File: config.mk
export PLATFORM = asap7
export DESIGN_NAME = decode_stage_pipe
export DESIGN_NICKNAME = d
export VERILOG_FILES = /design/src/rtl/decode_pkg.sv /design/src/rtl/decode_fifo.sv /design/src/rtl/decode_stage_pipe.sv
export SDC_FILE = /design/constraint.sdc
export NUM_CORES = 1
export LEC_CHECK = 0
export BUFFER_PORTS_ARGS = -buffer_cell BUFx3_ASAP7_75t_R
export CORE_MARGIN = 1.2
export CORE_UTILIZATION = 40
export CORNER = TC
export CTS_BUF_LIST = BUFx8_ASAP7_75t_R
export DETAILED_ROUTE_END_ITERATION = 12
export PLACE_DENSITY = 0.68
export SLEW_MARGIN = 15
export SYNTH_ARGS = -nofsm -noshare
export SYNTH_HDL_FRONTEND = slang
export SYNTH_SLANG_ARGS = --single-unit
File: constraint.sdc
# times in ps, capacitances in fF
create_clock -name clk_i -period 630 [get_ports clk_i]
set_clock_uncertainty 10 [all_clocks]
set_input_delay 126 -clock clk_i [delete_from_list [all_inputs] [get_ports clk_i]]
set_output_delay 126 -clock clk_i [all_outputs]
set_load 1 [all_outputs]
File: src/rtl/decode_pkg.sv
// Shared decode definitions: control bundle layout, encodings and the
// pure instruction-to-control decode function.
package decode_pkg;

    localparam logic [6:0] OPC_LUI    = 7'b0110111;
    localparam logic [6:0] OPC_AUIPC  = 7'b0010111;
    localparam logic [6:0] OPC_JAL    = 7'b1101111;
    localparam logic [6:0] OPC_JALR   = 7'b1100111;
    localparam logic [6:0] OPC_BRANCH = 7'b1100011;
    localparam logic [6:0] OPC_LOAD   = 7'b0000011;
    localparam logic [6:0] OPC_STORE  = 7'b0100011;
    localparam logic [6:0] OPC_OP_IMM = 7'b0010011;
    localparam logic [6:0] OPC_OP     = 7'b0110011;

    localparam logic [1:0] ALUOP_ADD    = 2'd0;
    localparam logic [1:0] ALUOP_BRANCH = 2'd1;
    localparam logic [1:0] ALUOP_R_I    = 2'd2;

    localparam logic [1:0] RESSRC_ALU = 2'd0;
    localparam logic [1:0] RESSRC_MEM = 2'd1;
    localparam logic [1:0] RESSRC_PC4 = 2'd2;

    localparam logic [1:0] IMM_I = 2'd0;
    localparam logic [1:0] IMM_S = 2'd1;
    localparam logic [1:0] IMM_B = 2'd2;
    localparam logic [1:0] IMM_J = 2'd3;

    localparam logic [1:0] MEM_SIZE_B = 2'd0;
    localparam logic [1:0] MEM_SIZE_H = 2'd1;
    localparam logic [1:0] MEM_SIZE_W = 2'd2;

    typedef struct packed {
        logic       reg_write;
        logic [1:0] result_src;
        logic       mem_write;
        logic       jump;
        logic       branch;
        logic       alu_src;
        logic [1:0] imm_sel;
        logic       is_u_type;
        logic [1:0] alu_op_type;
        logic [1:0] mem_size;
        logic       mem_unsigned;
        logic       is_mul;
        logic       illegal;
    } ctrl_t;

    function automatic ctrl_t decode_ctrl(input logic [31:0] instr, input logic support_m);
        ctrl_t      c;
        logic [2:0] f3;
        logic [6:0] f7;
        f3            = instr[14:12];
        f7            = instr[31:25];
        c             = '0;
        c.result_src  = RESSRC_ALU;
        c.imm_sel     = IMM_I;
        c.alu_op_type = ALUOP_R_I;
        case (instr[6:0])
            OPC_LUI, OPC_AUIPC: begin
                c.reg_write = 1'b1; c.alu_src = 1'b1; c.is_u_type = 1'b1;
                c.alu_op_type = ALUOP_ADD;
            end
            OPC_JAL: begin
                c.reg_write = 1'b1; c.result_src = RESSRC_PC4; c.jump = 1'b1;
                c.imm_sel = IMM_J;
            end
            OPC_JALR: begin
                if (f3 == 3'd0) begin
                    c.reg_write = 1'b1; c.result_src = RESSRC_PC4; c.jump = 1'b1;
                    c.alu_src = 1'b1; c.alu_op_type = ALUOP_ADD;
                end else c.illegal = 1'b1;
            end
            OPC_BRANCH: begin
                if (f3 != 3'd2 && f3 != 3'd3) begin
                    c.branch = 1'b1; c.imm_sel = IMM_B; c.alu_op_type = ALUOP_BRANCH;
                end else c.illegal = 1'b1;
            end
            OPC_LOAD: begin
                if (f3 != 3'd3 && f3 != 3'd6 && f3 != 3'd7) begin
                    c.reg_write = 1'b1; c.result_src = RESSRC_MEM; c.alu_src = 1'b1;
                    c.alu_op_type = ALUOP_ADD; c.mem_size = f3[1:0]; c.mem_unsigned = f3[2];
                end else c.illegal = 1'b1;
            end
            OPC_STORE: begin
                if (f3 <= 3'd2) begin
                    c.mem_write = 1'b1; c.alu_src = 1'b1; c.imm_sel = IMM_S;
                    c.alu_op_type = ALUOP_ADD; c.mem_size = f3[1:0];
                end else c.illegal = 1'b1;
            end
            OPC_OP_IMM: begin
                c.reg_write = 1'b1; c.alu_src = 1'b1;
            end
            OPC_OP: begin
                if (f7 == 7'b0000000 || f7 == 7'b0100000) c.reg_write = 1'b1;
                else if (f7 == 7'b0000001 && support_m) begin
                    c.reg_write = 1'b1; c.is_mul = 1'b1;
                end else c.illegal = 1'b1;
            end
            default: c.illegal = 1'b1;
        endcase
        // Illegal entries carry only the default bundle so no side effect can leak downstream.
        if (c.illegal) begin
            c             = '0;
            c.alu_op_type = ALUOP_R_I;
            c.illegal     = 1'b1;
        end
        return c;
    endfunction

endpackage

File: src/rtl/decode_fifo.sv
// Generic DEPTH x WIDTH valid/ready FIFO with synchronous flush.
// Handshake: a beat transfers on an edge where valid & ready; valid never waits on ready.
module decode_fifo #(
    parameter int WIDTH = 8,
    parameter int DEPTH = 2
) (
    input  logic             clk_i,
    input  logic             rst_ni,
    input  logic             flush_i,
    input  logic             in_valid_i,
    output logic             in_ready_o,
    input  logic [WIDTH-1:0] in_data_i,
    output logic             out_valid_o,
    input  logic             out_ready_i,
    output logic [WIDTH-1:0] out_data_o
);
    localparam int PTR_W = $clog2(DEPTH);
    localparam logic [PTR_W:0] FULL_CNT = (PTR_W + 1)'(DEPTH);

    logic [WIDTH-1:0] mem [DEPTH];
    logic [PTR_W-1:0] rd_ptr;
    logic [PTR_W-1:0] wr_ptr;
    logic [PTR_W:0]   count;
    logic             push;
    logic             pop;

    assign in_ready_o  = (count != FULL_CNT);
    assign out_valid_o = (count != '0);
    assign out_data_o  = out_valid_o ? mem[rd_ptr] : '0;
    assign push        = in_valid_i & in_ready_o & ~flush_i;
    assign pop         = out_valid_o & out_ready_i & ~flush_i;

    always_ff @(posedge clk_i) begin
        if (rst_ni && push) mem[wr_ptr] <= in_data_i;
    end

    // Pointers wrap naturally because DEPTH is a power of two.
    always_ff @(posedge clk_i) begin
        if (!rst_ni || flush_i) begin
            rd_ptr <= '0;
            wr_ptr <= '0;
            count  <= '0;
        end else begin
            if (push) wr_ptr <= wr_ptr + 1'b1;
            if (pop)  rd_ptr <= rd_ptr + 1'b1;
            case ({push, pop})
                2'b10:   count <= count + 1'b1;
                2'b01:   count <= count - 1'b1;
                default: count <= count;
            endcase
        end
    end

endmodule

File: src/rtl/decode_stage_pipe.sv
// Decode stage: decodes at accept time, buffers {ctrl, instr, pc} in a FIFO
// and keeps a saturating count of accepted illegal instructions.
module decode_stage_pipe
    import decode_pkg::*;
#(
    parameter int XLEN      = 32,
    parameter int DEPTH     = 2,
    parameter int SUPPORT_M = 0,
    parameter int CNT_W     = 8
) (
    input  logic             clk_i,
    input  logic             rst_ni,
    input  logic             flush_i,
    input  logic             in_valid_i,
    output logic             in_ready_o,
    input  logic [31:0]      instr_i,
    input  logic [XLEN-1:0]  pc_i,
    output logic             out_valid_o,
    input  logic             out_ready_i,
    output ctrl_t            out_ctrl_o,
    output logic [31:0]      out_instr_o,
    output logic [XLEN-1:0]  out_pc_o,
    output logic [CNT_W-1:0] illegal_cnt_o
);
    localparam int ENTRY_W = $bits(ctrl_t) + 32 + XLEN;

    ctrl_t              dec_ctrl;
    logic [ENTRY_W-1:0] fifo_out;
    logic               accept;

    assign dec_ctrl = decode_ctrl(instr_i, SUPPORT_M != 0);
    assign accept   = in_valid_i & in_ready_o & ~flush_i;

    decode_fifo #(
        .WIDTH (ENTRY_W),
        .DEPTH (DEPTH)
    ) u_fifo (
        .clk_i       (clk_i),
        .rst_ni      (rst_ni),
        .flush_i     (flush_i),
        .in_valid_i  (in_valid_i),
        .in_ready_o  (in_ready_o),
        .in_data_i   ({dec_ctrl, instr_i, pc_i}),
        .out_valid_o (out_valid_o),
        .out_ready_i (out_ready_i),
        .out_data_o  (fifo_out)
    );

    assign {out_ctrl_o, out_instr_o, out_pc_o} = fifo_out;

    // Flush clears buffered work but not the illegal history.
    always_ff @(posedge clk_i) begin
        if (!rst_ni) begin
            illegal_cnt_o <= '0;
        end else if (accept && dec_ctrl.illegal && (illegal_cnt_o != '1)) begin
            illegal_cnt_o <= illegal_cnt_o + 1'b1;
        end
    end

endmodule
==> out/qor.yml <==
nets: 1105
rsz0062_at_grt: "false"
grt_max_degree: 89
dpl-instance-area_um2: 127
grt-ovfl-total: 0
num_vias: 8034
place_hpwl_um: 1580
synth_ff_type: "DFFHQNx1"
rows: 62
stdcell_count: 1171
gp_congestion: 0.530
maxSlewViolCount: 0
core_um2: 282
drive_above_1_share: 0.376
cts_tree: "built"
ys_seq_elements: 169
cp.required_ps: 494
tns_ps: 0
min_period_ps: 511
status: "completed"
synth_area_leader_cell: "DFFHQNx1"
routed_wl_um: 2380
cts_setup_buffers: 0
max_cap_viol_count: 0
clk_latency_ps: 64
numCtsBuffers: 17
grt_pass1_vias: 7385
yosysSeqAreaShare: 0.431
synth_nets: 991
dp.cells: 1141
synth_most_common_cell: "DFFHQNx1"
p_leak_nw: 130
worstPathArrival_ps: 375
worstSetupPathType: "reg -> out"
postSynthCellCount: 922
synth_top_area_frac: 0.431
io_pins: 160
avgSynthCellArea_um2: 0.124
setup_viol_count_final: 0
final-hold-violation-count: 0
ir_worst_vdd_mv: 1.68
drt_iter0_drc: 195
power_density_nw_per_um2: 6140
fin_crit_sh: 0.811
portBuffers: 158
drc: 0
hold_buffers: 0
dieArea_um2: 373
grt_pass1_wl_um: 3650
syn_area_um2: 114
initial_core_util: 0.406
worstMarginPinSlew_ps: 221
ctsHtreeMaxLevel: 4
startpoint_type: "flop"
ys_top_cells_by_count: "169 x DFFHQNx1, 156 x AO21x1, 102 x INVx1"
die_x_um: 19.3
synth-async-reset-ratio: 0
diodes: 0
min_path_type: "reg -> reg"
grt_usage: 0.0766
synth.area.top_cells: "DFFHQNx1 43%, AO21x1 12%, OA211x2 8.2%"
cts_buffer_depth: 2
path_clk_slew_ps: 19
area_delta_synth_final_pct: 14.6
ys_warn_count: 1
synth_cell_types: 30
cts.sinks: 169
cts-root-buf: "BUFx8"
fmax_ghz: 1.96
antenna_left: 0
slew_headroom: 0.311
cts-resized-gates: 0
end_kind: "output port"
final_cell_area_um2: 131
crit_path_max_fanout: 68
drt-wirelength-per-cell_um: 2.03
die_h_um: 19.3
drtPass1Iterations: 3
routed_via_density: 6.86
[worst max-delay path, stage by stage (launching register included)]
cell      delay [ps]
DFFHQNx3         123
BUFx10            71
OA211x2           55
BUFx3             21
[routing by layer]
metal  vias to the layer above  wire (µm)  global-route usage
M2                        4287        964               0.174
M6                           0          0                   0
M5                           0        118              0.0265
M3                         392       1080               0.148
M1                        3254          -                   -
M4                         101        215              0.0271
M7                           -          0                   0
[placed cells by master (no fill, tap or decap), types with 15 or more instances in the layout]
cell type and count:
DFFHQNx1 168, BUFx3 163, AO21x1 156, INVx1 102, NAND2x1 96, AND2x2 81
OA211x2 80, NOR2x1 78, OA21x2 20, BUFx8 17, AND3x1 15
[stage by stage]
| step | utilization | worst slack [ps] | hold WS (ps) | total power [mW] |
|---|---|---|---|---|
| after detailed placement | 0.449 | 200 | 43.5 | 0.589 |
| final | 0.465 | 119 | 43.7 | 0.804 |
| after floorplan | - | 258 | 41.5 | 0.558 |
| after CTS | 0.465 | 140 | 43.5 | 0.810 |
| after global routing | 0.465 | 111 | 44.9 | 0.829 |
| after global placement | 0.449 | 202 | 42.8 | 0.588 |
[report_power, final]
part           switching (mW)  internal, mW  leakage (nW)
sequential             0.0295         0.399          38.3
clock                   0.125         0.102          5.51
combinational          0.0627        0.0864          85.8
total                   0.217         0.588           130
[registers in the layout, indices dropped and copies added (netlist names), named ones only]
register and cells:
u_fifo.count 2, u_fifo.mem 156, u_fifo.rd_ptr 1, u_fifo.wr_ptr 1, illegal_cnt_o 8
[worst paths after layout]
kind	start	to	slack, ps	depth (start not counted)
min	u_fifo.mem[1][73]$_DFFE_PP_	u_fifo.mem[1][73]$_DFFE_PP_	44	1
max	flop	out_instr_o[6]	119	3
max reg2reg	u_fifo.count[1]$_SDFFE_PP0P_	u_fifo.mem[0][15]$_DFFE_PP_	253	7
min reg2reg	u_fifo.mem[1][73]$_DFFE_PP_	u_fifo.mem[1][73]$_DFFE_PP_	44	1
[cells by family (layout without fill, tap and decap cells)]
kind of cell | count (synthesis) | in the layout | synth area share
flops | 169 | 169 | 0.431
other cells | 1 | 1 | 0.000382
simple gates | 308 | 308 | 0.240
buf+inv | 174 | 299 | 0.0934
xor+xnor | 1 | 1 | 0.00140
compound gates | 269 | 269 | 0.234
[layout make-up]
class	instances	area [µm²]
multi-input cells	578	54.4
clock inverters	13	1.41
tie cells	1	0.0437
fillers	1479	151
clock buffers	17	2.97
well taps	124	3.62
flip-flops and latches	169	49.3
inverters	102	4.46
repair buffers	167	14.9
No activity file was read; power rests on OpenSTA's default activity.
